<file path="config.mk">
export PLATFORM = ihp-sg13g2
export DESIGN_NAME = pulse_stretcher_mc
export DESIGN_NICKNAME = d
export VERILOG_FILES = /design/src/rtl/pulse_stretcher_pkg.sv /design/src/rtl/pulse_stretch_ch.sv /design/src/rtl/pulse_stretcher_mc.sv
export SDC_FILE = /design/constraint.sdc
export NUM_CORES = 1
export LEC_CHECK = 0
export BUFFER_PORTS_ARGS = -buffer_cell sg13g2_buf_2
export CORE_MARGIN = 25
export CORE_UTILIZATION = 50
export DETAILED_ROUTE_END_ITERATION = 12
export GPL_ROUTABILITY_DRIVEN = 0
export PLACE_DENSITY = 0.73
export SYNTH_ARGS = -nofsm -noshare
export SYNTH_HDL_FRONTEND = slang
export SYNTH_SLANG_ARGS = --single-unit
</file>
<file path="constraint.sdc">
create_clock -name clk -period 4.85 [get_ports clk]
set_clock_uncertainty 0.05 [all_clocks]
set_input_delay 0 -clock clk [delete_from_list [all_inputs] [get_ports clk]]
set_output_delay 0 -clock clk [all_outputs]
set_load 0.02 [all_outputs]
</file>
<file path="src/rtl/pulse_stretcher_pkg.sv">
// Shared mode and state encodings for the multi-channel pulse stretcher.
package pulse_stretcher_pkg;

  localparam logic MODE_IGNORE = 1'b0;
  localparam logic MODE_RETRIG = 1'b1;

  typedef enum logic {
    ST_IDLE   = 1'b0,
    ST_ACTIVE = 1'b1
  } ch_state_e;

endpackage

</file>
<file path="src/rtl/pulse_stretch_ch.sv">
// One stretcher channel: rising-edge detect, IDLE/ACTIVE FSM, down-counter and
// saturating count of triggers dropped while already active.
module pulse_stretch_ch
  import pulse_stretcher_pkg::*;
#(
  parameter int N      = 32,
  parameter int DROP_W = 8
) (
  input  logic              clk,
  input  logic              reset,
  input  logic              pulse,
  input  logic [N-1:0]      len,
  input  logic              sel,
  output logic              pulse_en,
  output logic              en_nxt,
  output logic [N-1:0]      count,
  output logic [DROP_W-1:0] drop_cnt
);

  localparam logic [N-1:0] ONE = N'(1);

  function automatic logic [DROP_W-1:0] sat_inc(input logic [DROP_W-1:0] v);
    return (&v) ? v : v + DROP_W'(1);
  endfunction

  ch_state_e state;
  logic      pulse_q;
  logic      trig_ok;

  // A zero length disables the channel, so such an edge is not a trigger at all.
  always_comb begin
    trig_ok = pulse & ~pulse_q & (len != '0);
    en_nxt  = 1'b0;
    if (!reset) begin
      if (state == ST_ACTIVE) en_nxt = (count != '0) | trig_ok;
      else                    en_nxt = trig_ok;
    end
  end

  always_ff @(posedge clk) begin
    if (reset) begin
      state    <= ST_IDLE;
      pulse_q  <= 1'b1;
      pulse_en <= 1'b0;
      count    <= '0;
      drop_cnt <= '0;
    end else begin
      pulse_q <= pulse;
      case (state)
        ST_IDLE: begin
          if (trig_ok) begin
            state    <= ST_ACTIVE;
            pulse_en <= 1'b1;
            count    <= len - ONE;
          end
        end
        ST_ACTIVE: begin
          // A trigger on the final cycle always reloads, giving gap-free back-to-back pulses.
          if (trig_ok && (count == '0 || sel == MODE_RETRIG)) begin
            count <= len - ONE;
          end else if (count != '0) begin
            count <= count - ONE;
            if (trig_ok) drop_cnt <= sat_inc(drop_cnt);
          end else begin
            state    <= ST_IDLE;
            pulse_en <= 1'b0;
          end
        end
        default: begin
          state    <= ST_IDLE;
          pulse_en <= 1'b0;
        end
      endcase
    end
  end

endmodule

</file>
<file path="src/rtl/pulse_stretcher_mc.sv">
// Multi-channel pulse stretcher: NCH independent channels sharing one mode select,
// plus a registered busy flag aligned with the stretched outputs.
module pulse_stretcher_mc
  import pulse_stretcher_pkg::*;
#(
  parameter int NCH    = 4,
  parameter int N      = 32,
  parameter int DROP_W = 8
) (
  input  logic                  clk,
  input  logic                  reset,
  input  logic [NCH-1:0]        pulse,
  input  logic [NCH*N-1:0]      len,
  input  logic                  sel,
  output logic [NCH-1:0]        pulse_en,
  output logic [NCH*N-1:0]      count,
  output logic [NCH*DROP_W-1:0] drop_cnt,
  output logic                  busy
);

  logic [NCH-1:0] en_nxt;

  for (genvar i = 0; i < NCH; i++) begin : g_ch
    pulse_stretch_ch #(
      .N      (N),
      .DROP_W (DROP_W)
    ) u_ch (
      .clk      (clk),
      .reset    (reset),
      .pulse    (pulse[i]),
      .len      (len[i*N +: N]),
      .sel      (sel),
      .pulse_en (pulse_en[i]),
      .en_nxt   (en_nxt[i]),
      .count    (count[i*N +: N]),
      .drop_cnt (drop_cnt[i*DROP_W +: DROP_W])
    );
  end

  // Built from next-state enables so busy changes on the same edge as pulse_en.
  always_ff @(posedge clk) begin
    if (reset) busy <= 1'b0;
    else       busy <= |en_nxt;
  end

endmodule
</file>
<file path="ihp-sg13g2_excerpts/config.mk">
# Some lines of ihp-sg13g2/config.mk
# A value set with ?= is a default, which the design's own settings replace.
export DONT_USE_CELLS += \
sg13g2_lgcp_1 \
sg13g2_sighold \
sg13g2_slgcp_1 \
sg13g2_dfrbp_2
export IO_PLACER_V ?= Metal2
export IO_PLACER_H ?= Metal3
export MIN_ROUTING_LAYER    ?= Metal2
export MAX_ROUTING_LAYER    ?= Metal5
</file>
<file path="ihp-sg13g2_excerpts/tech.lef">
# Some lines of ihp-sg13g2/lef/sg13g2_tech.lef
LAYER Metal2
  TYPE ROUTING ;
  DIRECTION VERTICAL ;
  PITCH 0.48 ;
  WIDTH 0.20 ;
END Metal2
LAYER Metal3
  TYPE ROUTING ;
  DIRECTION HORIZONTAL ;
  PITCH 0.42 ;
  WIDTH 0.20 ;
END Metal3
LAYER Metal4
  TYPE ROUTING ;
  DIRECTION VERTICAL ;
  PITCH 0.48 ;
  WIDTH 0.20 ;
END Metal4
LAYER Metal5
  TYPE ROUTING ;
  DIRECTION HORIZONTAL ;
  PITCH 0.42 ;
  WIDTH 0.20 ;
END Metal5
# Some lines of ihp-sg13g2/lef/sg13g2_stdcell.lef
SITE CoreSite
  CLASS CORE ;
  SIZE 0.48 BY 3.78 ;
END CoreSite
</file>
<file path="ihp-sg13g2_excerpts/setRC.tcl">
# Some lines of ihp-sg13g2/setRC.tcl
# kohm/um and pF/um, for estimates until the routed wires are extracted.
set_layer_rc -layer Metal2 -resistance 2.53519E-03 -capacitance 1.69121E-04
set_layer_rc -layer Metal3 -resistance 1.54329E-03 -capacitance 1.82832E-04
set_layer_rc -layer Metal4 -resistance 6.31424E-04 -capacitance 1.66454E-04
set_layer_rc -layer Metal5 -resistance 6.84051E-04 -capacitance 8.57431E-05
set_wire_rc -signal -resistance 2.07259E-03 -capacitance 1.73072E-04
set_wire_rc -clock -resistance 2.48603E-03 -capacitance 1.44812E-04
</file>
<file path="ihp-sg13g2_excerpts/cells.lib">
/* An excerpt, not the whole library; the values are those that the flow read. Cells: for some kinds
   of gate, the type with the most instances after synthesis. Some cells of the worst setup path
   after synthesis are included. Some of that path's arcs have their delay table, in full. Further
   tables are examples, with their first few index points only. Everything else is left out. */
/* ihp-sg13g2/lib/sg13g2_stdcell_typ_1p20V_25C.lib */
library (sg13g2_stdcell_typ_1p20V_25C) {
  delay_model : table_lookup;
  capacitive_load_unit (1,pf);
  leakage_power_unit : "1pW";
  time_unit : "1ns";
  voltage_unit : "1V";
  input_threshold_pct_fall : 50;
  input_threshold_pct_rise : 50;
  nom_temperature : 25;
  nom_voltage : 1.2;
  output_threshold_pct_fall : 50;
  output_threshold_pct_rise : 50;
  slew_lower_threshold_pct_fall : 20;
  slew_lower_threshold_pct_rise : 20;
  slew_upper_threshold_pct_fall : 80;
  slew_upper_threshold_pct_rise : 80;
  operating_conditions (sg13g2_stdcell_typ_1p20V_25C) {
    process : 1;
    temperature : 25;
    voltage : 1.2;
  }
  power_lut_template (POWER_7x7ds1) {
    variable_1 : input_transition_time;
    variable_2 : total_output_net_capacitance;
  }
  lu_table_template (TIMING_DELAY_7x7ds1) {
    variable_1 : input_net_transition;
    variable_2 : total_output_net_capacitance;
  }
  power_lut_template (passive_POWER_7x1ds1) {
    variable_1 : input_transition_time;
  }
  cell (sg13g2_and4_1) {
    area : 14.5152;
    pin (X) {
      direction : "output";
      function : "(A*B*C*D)";
      timing () {
        related_pin : "B";
        timing_sense : positive_unate;
        timing_type : combinational;
        cell_rise (TIMING_DELAY_7x7ds1) {
          index_1 ("0.0186, 0.0966, 0.174, 0.3294, 0.6408, 1.263, 2.5074");
          index_2 ("0.001, 0.0234, 0.039, 0.0648, 0.108, 0.18, 0.3");
          values ( \
            "0.127583, 0.210797, 0.255763, 0.328406, 0.44857, 0.647727, 0.979931", \
            "0.157046, 0.240545, 0.285983, 0.35858, 0.478557, 0.678141, 1.0117", \
            "0.18056, 0.26552, 0.311143, 0.383898, 0.504006, 0.703886, 1.036", \
            "0.217087, 0.304998, 0.350972, 0.42413, 0.544678, 0.744496, 1.07682", \
            "0.270831, 0.3647, 0.411112, 0.48413, 0.604255, 0.804193, 1.13718", \
            "0.345623, 0.453648, 0.501508, 0.574126, 0.69408, 0.894551, 1.22651", \
            "0.453219, 0.583462, 0.636456, 0.712449, 0.833553, 1.03429, 1.36555" \
          );
        }
      }
    }
    pin (A) {
      direction : "input";
      capacitance : 0.00236977;
      rise_capacitance : 0.0023564;
      fall_capacitance : 0.00238314;
    }
    pin (B) {
      direction : "input";
      capacitance : 0.00249579;
      rise_capacitance : 0.00253026;
      fall_capacitance : 0.00246131;
    }
    pin (C) {
      direction : "input";
      capacitance : 0.00249119;
      rise_capacitance : 0.00253497;
      fall_capacitance : 0.00244741;
    }
    pin (D) {
      direction : "input";
      capacitance : 0.00249915;
      rise_capacitance : 0.00255237;
      fall_capacitance : 0.00244592;
    }
  }
  cell (sg13g2_buf_1) {
    area : 7.2576;
    cell_leakage_power : 110.317;
    pin (X) {
      direction : "output";
      function : "A";
    }
    pin (A) {
      direction : "input";
      capacitance : 0.00226339;
      rise_capacitance : 0.00229273;
      fall_capacitance : 0.00223405;
    }
  }
  cell (sg13g2_buf_2) {
    area : 9.072;
    pin (X) {
      direction : "output";
      function : "A";
      timing () {
        related_pin : "A";
        timing_sense : positive_unate;
        timing_type : combinational;
        cell_rise (TIMING_DELAY_7x7ds1) {
          index_1 ("0.0186, 0.0966, 0.174, 0.3294, 0.6408, 1.263, 2.5074");
          index_2 ("0.001, 0.0468, 0.078, 0.1296, 0.216, 0.36, 0.6");
          values ( \
            "0.0560683, 0.126202, 0.169967, 0.241918, 0.362315, 0.562233, 0.895548", \
            "0.0935084, 0.164723, 0.20844, 0.280341, 0.400506, 0.601202, 0.934418", \
            "0.117733, 0.190429, 0.234213, 0.306203, 0.42641, 0.626761, 0.960431", \
            "0.152792, 0.229717, 0.272788, 0.344359, 0.46425, 0.664215, 0.997503", \
            "0.200937, 0.287749, 0.330368, 0.401223, 0.520785, 0.719891, 1.05289", \
            "0.26609, 0.368462, 0.411913, 0.48229, 0.601108, 0.800279, 1.13212", \
            "0.354724, 0.48041, 0.528316, 0.600564, 0.719995, 0.917843, 1.24889" \
          );
        }
      }
    }
    pin (A) {
      direction : "input";
      capacitance : 0.00261926;
      rise_capacitance : 0.002663;
      fall_capacitance : 0.00257552;
    }
  }
  cell (sg13g2_dfrbpq_1) {
    area : 48.9888;
    cell_leakage_power : 510.516;
    pin (Q) {
      direction : "output";
      function : "IQ";
    }
    pin (CLK) {
      direction : "input";
      capacitance : 0.00276968;
      rise_capacitance : 0.00296935;
      fall_capacitance : 0.00253673;
      internal_power () {
        rise_power (passive_POWER_7x1ds1) {
          index_1 ("0.0186, 0.0966");
          values ( \
            "0.0110468, 0.0106605" \
          );
        }
      }
    }
    pin (D) {
      direction : "input";
      capacitance : 0.00141962;
      rise_capacitance : 0.00140953;
      fall_capacitance : 0.00142972;
    }
    pin (RESET_B) {
      direction : "input";
      capacitance : 0.00508666;
      rise_capacitance : 0.00509659;
      fall_capacitance : 0.00507838;
    }
    ff (IQ,IQN) {
      clear : "RESET_B'";
      clocked_on : "CLK";
      next_state : "D";
    }
  }
  cell (sg13g2_o21ai_1) {
    area : 9.072;
    cell_leakage_power : 126.64;
    pin (Y) {
      direction : "output";
      function : "!((A1+A2)*B1)";
      internal_power () {
        related_pin : "B1";
        rise_power (POWER_7x7ds1) {
          index_1 ("0.0186, 0.0966, 0.174");
          index_2 ("0.001, 0.0234");
          values ( \
            "0.00172614, 0.00224959", \
            "0.00156982, 0.00200902", \
            "0.00172095, 0.00186158" \
          );
        }
      }
    }
    pin (A1) {
      direction : "input";
      capacitance : 0.00337155;
      rise_capacitance : 0.00346418;
      fall_capacitance : 0.00327892;
    }
    pin (A2) {
      direction : "input";
      capacitance : 0.0033406;
      rise_capacitance : 0.00352754;
      fall_capacitance : 0.00315366;
    }
    pin (B1) {
      direction : "input";
      capacitance : 0.00320963;
      rise_capacitance : 0.00329962;
      fall_capacitance : 0.00311964;
    }
  }
}
</file>
== Word level (Yosys, flattened, before mapping) ==
Index checks and enable logic that the tools add are counted.

* Eq/ne operators: 16
* Shift-type cells: 0
* Multiply operators: 0
* Reductions and logical operators: 37
* Bitwise logic cells: 28
* Div/mod/pow operators: 0
* Mux-type cells: 56
* Order comparisons: 0
* $add $sub $neg: 12

{| class="wikitable"
|+ Operators by type and width
! kind !! number
|-
| 2-to-1 mux 32 bit || 12
|-
| case mux 32 bit (2 select lines) || 4
|-
| nonzero test 32 bit || 8
|-
| subtractor 32 x 1 -> 32 bit (second input constant) || 8
|-
| zero test 32 bit || 4
|-
| adder 8 x 1 -> 8 bit (second input constant) || 4
|-
| 2-to-1 mux 1 bit || 32
|-
| AND reduction 8 bit || 4
|-
| AND reduction 5 bit || 4
|-
| != test 2 bit (second input constant) || 8
|-
| inverter 1 bit || 16
|-
| case mux 1 bit (2 select lines) || 8
|-
| != test 3 bit (second input constant) || 4
|-
| AND reduction 3 bit || 4
|-
| bitwise AND 1 bit || 8
|-
| != test 2 x 1 -> 1 bit (second input constant) || 4
|-
| AND reduction 2 bit || 4
|-
| logical AND 1 bit || 4
|-
| logical OR 1 bit || 4
|-
| OR 1 bit || 4
|-
| OR reduction 4 bit || 1
|}

* Memories: 0
* Flip-flop bits (word level): 173
* Bits in read-only memories: 0
* Bits in writable memories: 0
* Latch bits: 0
* Output and inout bits: 165

== Depth between registers and ports, before layout ==
* Word-level depth: 7
* Gate-level depth with buffers: 14
* Depth with buffers taken out: 8

== Modules after synthesis ==
From an unflattened synthesis, not the netlist that was laid out.

* Cell total of the unflattened synthesis: 1700
* Area, all modules: 24070.3 sq um

{| class="wikitable"
|+ Modules (own cells, without submodules)
! module !! cells each !! sequential area each (sq um) !! times used !! area each (sq um)
|-
| pulse_stretch_ch (g_ch[0].u_ch ...) || 441 || 2106.5 || 3 || 6170.5
|-
| pulse_stretch_ch (g_ch[3].u_ch) || 373 || 2106.5 || 1 || 5473.5
|-
| pulse_stretcher_mc || 4 || 49.0 || 1 || 85.3
|}

== Worst setup path after synthesis ==
OpenSTA, ideal clock, no wires.

* Path type: register -> register
* From: register g_ch[3].u_ch.count[9]
* To: register g_ch[3].u_ch.count[22]
* Data arrival time: 1.750 ns
* Setup slack: 2.923 ns
* Period minus slack after synthesis: 1.927 ns
* Library setup time: 0.127 ns
* Cell stages (with the launch flop): 14
* Path buffers: 6
* Cells stage by stage: dfrbpq_1 > buf_2 > nor4_1 > and4_1 > buf_1 > and4_1 > buf_2 > a21o_1 > buf_2 > and2_1 > buf_8 > buf_4 > mux2_1 > o21ai_1

* Longest elaborated chain between the ends: 5

{| class="wikitable"
|+ RTL lines
! what !! line !! source
|-
| from (decl) || pulse_stretch_ch.sv:16 || <nowiki>output logic [N-1:0] count,</nowiki>
|-
| from (signal assigned) || pulse_stretch_ch.sv:54 || <nowiki>count <= len - ONE;</nowiki>
|-
| from (signal assigned) || pulse_stretch_ch.sv:60 || <nowiki>count <= len - ONE;</nowiki>
|-
| from (signal assigned) || pulse_stretch_ch.sv:62 || <nowiki>count <= count - ONE;</nowiki>
|-
| parallel branches: the longest is 5 deep, another holds subtractor 32 x 1 -> 32 bit || n/a ||
|}

Parallel ways; which one is timed is not known. The select of a mux whose other input is x is not followed.
A chain may end at the register's enable or synchronous reset.

== Worst setup path after layout ==
* From: input len[64]
* To: register g_ch[2].u_ch.count[7]

* Longest elaborated chain between the ends: 5

{| class="wikitable"
|+ RTL lines
! what !! line !! source
|-
| from (decl) || pulse_stretcher_mc.sv:13 || <nowiki>input logic [NCH*N-1:0] len,</nowiki>
|-
| parallel branches: the longest is 5 deep, another holds subtractor 32 x 1 -> 32 bit || n/a ||
|-
| to (signal assigned) || pulse_stretch_ch.sv:54 ||
|-
| to (signal assigned) || pulse_stretch_ch.sv:60 ||
|-
| to (signal assigned) || pulse_stretch_ch.sv:62 ||
|-
| to (decl) || pulse_stretch_ch.sv:16 ||
|}

Parallel ways; which one is timed is not known. The select of a mux whose other input is x is not followed.

== Use of the excerpt's cells after synthesis ==
{| class="wikitable"
|+ Cells by type
! library cell !! number !! area of all instances (sq um)
|-
| o21ai_1 || 240 || 2177.3
|-
| dfrbpq_1 || 173 || 8475.1
|-
| buf_1 || 142 || 1030.6
|-
| buf_2 || 59 || 535.2
|-
| and4_1 || 14 || 203.2
|-
| types not in the excerpt (32) || 1195 || 12401.7
|-
| total || 1823 || 24823.1
|}

== Cell delays on the worst setup path before layout ==
OpenSTA, ideal clock, no wires.

* Path type: register -> register
* Launch clock arrival: 0.0000 ns

{| class="wikitable"
|+ Arcs
! library cell !! pins !! edge in and out !! slew at the input (ns) !! load capacitance (pF) !! arc delay (ns) !! output arrival (ns)
|-
| dfrbpq_1 || CLK to Q || rise to fall || 0.0000 || 0.0226 || 0.1981 || 0.1981
|-
| buf_2 || A to X || fall to fall || 0.0763 || 0.0150 || 0.1070 || 0.3052
|-
| nor4_1 || A to Y || fall to rise || 0.0376 || 0.0080 || 0.2060 || 0.5112
|-
| and4_1 || B to X || rise to rise || 0.1995 || 0.0023 || 0.1915 || 0.7026
|-
| buf_1 || A to X || rise to rise || 0.0392 || 0.0118 || 0.0904 || 0.7930
|-
| and4_1 || C to X || rise to rise || 0.0584 || 0.0027 || 0.1563 || 0.9493
|-
| buf_2 || A to X || rise to rise || 0.0420 || 0.0121 || 0.0844 || 1.0337
|-
| a21o_1 || A2 to X || rise to rise || 0.0374 || 0.0027 || 0.0979 || 1.1316
|-
| buf_2 || A to X || rise to rise || 0.0280 || 0.0206 || 0.0906 || 1.2222
|-
| and2_1 || A to X || rise to rise || 0.0532 || 0.0087 || 0.1044 || 1.3266
|-
| buf_8 || A to X || rise to rise || 0.0503 || 0.0412 || 0.0870 || 1.4136
|-
| buf_4 || A to X || rise to rise || 0.0351 || 0.0363 || 0.1086 || 1.5223
|-
| mux2_1 || S to X || rise to fall || 0.0532 || 0.0032 || 0.1598 || 1.6820
|-
| o21ai_1 || A2 to Y || fall to rise || 0.0366 || 0.0014 || 0.0682 || 1.7502
|}

* Data arrival time: 1.7502 ns
* Required time: 4.6730 ns
* Setup slack: 2.9228 ns

==> results.md <==
- The flow ran to the end, but the final reports show violations.
- The final reports fail on max-fanout violations.
- After detailed routing, the Metal4 layer carries 4670 um of wire.
- The most common cell in the synthesized netlist is o21ai_1.
- For this run, global-route usage on Metal4 was measured as 0.00378.
- The slowest stage of the critical path is the nor3_1 cell.
- For the worst setup path, the data arrival time is approximately 3.1 ns.
- The clock buffer count from CTS is approximately 50.
- TritonCTS built the clock tree.
- In the final layout, the multi-input gates occupy 13800 um2.
- The number of levels in the clock H-tree is 5.
- The number of distinct standard cells referenced by the synthesized netlist is 37.
- The path class of the tightest hold or removal check is in2reg.
- The post-CTS resize count is 0.
- In this run, the number of DRC markers left after iteration 0 of detailed routing was 1334.
- Headroom to the max-slew limit came out at 0.745.
- Of the synthesized area, sequential elements account for 0.341.
- The post-synthesis area per instance is roughly 14 um2.
- STA classifies the critical path endpoint as a register.
- The flop-to-flop setup slack is slightly below 2 ns.
- The end of the worst register-to-register path is g_ch[1].u_ch.count[1].
- The clock input transition at the sequential cells of the worst setup and hold paths is 0.03 ns.
- In the global route stage, overall resource usage came out at 0.120.
- Counting the fill cells in the layout gives about 2500.
- In this design, the largest share of critical-path delay is due to simple AND/OR/NAND/NOR gates.
- The startpoint identified for the worst hold timing path is len[92].
- The Metal3 track demand over resource in global routing is 0.182.
- The largest single stage delay on the critical path is ~0.56 ns.
- At the pin with the least slew margin, the transition time is between 0.6 and 0.7 ns.
- The half-perimeter wire length after placement is ~53000 um.
- The core region is around 49000 um2.
- The final layout contains roughly 2500 nets.
- The area of the mapped netlist is between 20000 and 25000 um2.
- The worst setup path is of the in2reg kind.
- The pre-antenna-repair detailed-routing pass consisted of 5 iterations.
- The signal on the critical path passes through dlygate4sd3_1 > buf_2 > nor4_2 > nand4_1 > nor3_1 > a21oi_1 > nor2_1 > buf_1 > buf_1 > nand3_1 > o21ai_1.
- The floorplan has 58 rows.
- The timing startpoint of the critical path is len[64].
- The wire length of the first global-routing pass is around 110000 um.
- The critical path contains buffers and inverters numbering 4 combined.
- Clock tree synthesis found a total of between 150 and 200 sinks.
- The largest area contributor in the synthesized netlist is dfrbpq_1.
- Derived from the worst setup path, the maximum achievable clock frequency is approximately 0.34 GHz.
- The number of primary I/O pins is 300.
- The category of the worst setup path launch point is an input port.
- The cell chosen for the clock root is buf_8.
- Along the worst path, the maximum fanout reaches 8.
- For this run, the number of Yosys warnings is 1.
- The die covers 74400 um2.
- The predominant post-synthesis flop cell is dfrbpq_1.
- Ranked by instance count, the synthesized netlist is headed by o21ai_1 (240), dfrbpq_1 (173), buf_1 (142).
- In the routed design, unresolved DRC markers number 0.
- The worst register-to-register path has a depth of 9.
- The cell depth of the worst min-delay path is 6.
- The pin count of the biggest net entering global routing is 17.
- The standby leakage power is 1260 nW.
- The aggregate routed wire length is about 70000 um.
- Of the cells placed in the final design, the portion with a size suffix greater than 1 is 0.150.
- Measured along the y axis, the die boundary spans 273 um.
- Across the run, the number of max-cap violations was 0.
- The routed length on Metal2 is 35300 um.
- The share of the clock period used by the worst path after layout is 0.607.
- In this run the horizontal extent of the chip is about 270 um.
- In the final layout, flip-flops and latches occupy ~8500 um2.
- Setup repair after global routing left no endpoint under its margin.
- The number of antenna violations at the first check in global routing is 0.
- In this run the deepest clock path goes through 3 buffers.
- The post-synthesis sequential element count is 173.
- The worst hold path terminates at g_ch[2].u_ch.count[30].
- The number of nets with antenna violations after detailed routing is 0.
- At the later pin of the worst-skew pair, clock insertion delay measures ~0.37 ns.
- Port buffering added approximately 300 buffers.
- The critical path required time is roughly 5.0 ns.
- The final-report setup violation count is 0.
- The area share of the leading cell type in the synthesized netlist is 0.341.
- The number of max-fanout violations in the final report was 1.
- Ranked by total cell area, the synthesized netlist is headed by dfrbpq_1 (34%), o21ai_1 (8.8%), buf_1 (4.2%), a21oi_1 (4.1%), nor3_1 (4.1%).
- The number of global-route vias before repair is between 10000 and 15000.
- The global route total overflow is 0.
- Dividing total power by cell area gives a power density of 141 nW/um2.
- The final number of hold-violating endpoints came to 0.
- Dividing the detail-routed via count by the number of cells gives between 6 and 7.
- The summed negative setup slack over all endpoints is 0 ns.
- Dividing the detail-routed wire length by the instance count gives approximately 29 um.
- After layout, the minimum clock period comes to ~3 ns.
- The synthesis-to-layout area growth is 28.9%.
- The Metal2 track demand over resource in global routing is 0.308.
- The cell count after synthesis is roughly 1800.
- VDD sags by at most 4030 uV.
- For this configuration, the core starts out at a cell density of 0.509.
- The most numerous cell type found on the critical path is buf_1.
- The total via count after detailed routing is 15600.
- The worst register-to-register path begins at g_ch[1].u_ch.count[1].
- In this run the post-CTS setup repair buffer count came out at 0.
- Wire segments on Metal3 add up to 29900 um in the final route.
- The number of tap instances is 0.
- The max-slew violation count was 0.
- The number of antenna repair diodes is 0.
- Hold timing on the final database bottoms out at a slack of between 0.04 and 0.05 ns.
- The global routing stage identified its most utilized layer as Metal2.
placed cells by master, fill, tap and decap left out, drive strengths merged, types with 57 or more instances in the layout:
master and n:
nor2 121, inv 92, tiehi 173, xnor2 66
dfrbpq 173, nand2 81, nor3 115, a21oi 114
nor2b 57, dlygate4sd3 178, o21ai 240, buf 469
nor4 76
power by group:
group / switching (mW) / internal (mW)
logic: 0.520 / 0.369
registers: 0.0667 / 2.05
clock network: 0.505 / 0.987
worst max-delay path by stage:
stage,endpoint,cells after the start
floorplan,g_ch[3].u_ch.count[22],13
global placement,g_ch[1].u_ch.count[1],9
detailed placement,g_ch[2].u_ch.count[7],10
CTS,g_ch[2].u_ch.count[7],11
global route,g_ch[2].u_ch.count[13],11
finish,g_ch[2].u_ch.count[7],11
flip-flops by register name (all words and copies together) (netlist names):
register            cells
g_ch.u_ch.count       128
g_ch.u_ch.state         4
g_ch.u_ch.drop_cnt     32
g_ch.u_ch.pulse_q       4
busy                    1
g_ch.u_ch.pulse_en      4
layout make-up:
type / count / area share
Clock inverter: 13 / 0.00221
Clock buffer: 49 / 0.0470
Tie cell: 173 / 0.0392
Timing Repair Buffer: 598 / 0.203
Inverter: 79 / 0.0135
Multi-Input combinational cell: 1335 / 0.430
Sequential cell: 173 / 0.265
per-stage QoR:
stage	instances	setup WS, ns	power (mW)	cell area (um2)	utilization
floorplan	1995	2.92	2.68	26100	-
global placement	2180	2.10	2.89	27500	0.565
detailed placement	2180	2.02	2.90	27500	0.565
CTS	2420	2.01	4.49	32000	0.657
global route	2420	1.63	4.66	32000	0.657
finish	2420	1.91	4.50	32000	0.657
per-layer routing:
layer	vias to the layer above	part of all wire
Metal2	7245	0.50
Metal5	-	0.0013
Metal4	21	0.067
Metal1	7517	-
Metal3	803	0.43
cell families after synthesis:
group / Yosys count / synth area share
AO/OA/AOI/OAI: 489 / 0.199
XOR/XNOR: 113 / 0.0661
buffers and inverters: 314 / 0.104
flip-flops: 173 / 0.341
multiplexers: 25 / 0.0183
other: 1 / 0.000292
AND/OR/NAND/NOR: 708 / 0.271
tightest hold or removal path, delay by kind of cell:
| kind | cells | cell delay, ns |
|---|---|---|
| and+or+nand+nor | 4 | 0.30 |
| buffers and inverters | 1 | 0.07 |
| AOI/OAI and AO/OA | 1 | 0.05 |
what timing repair did:
item | in CTS | in global routing
setup endpoints to repair | 0 | 0
endpoints found under the hold margin | 127 | 0
hold buffers | 178 | 0
(Power assumes the default switching activity.)
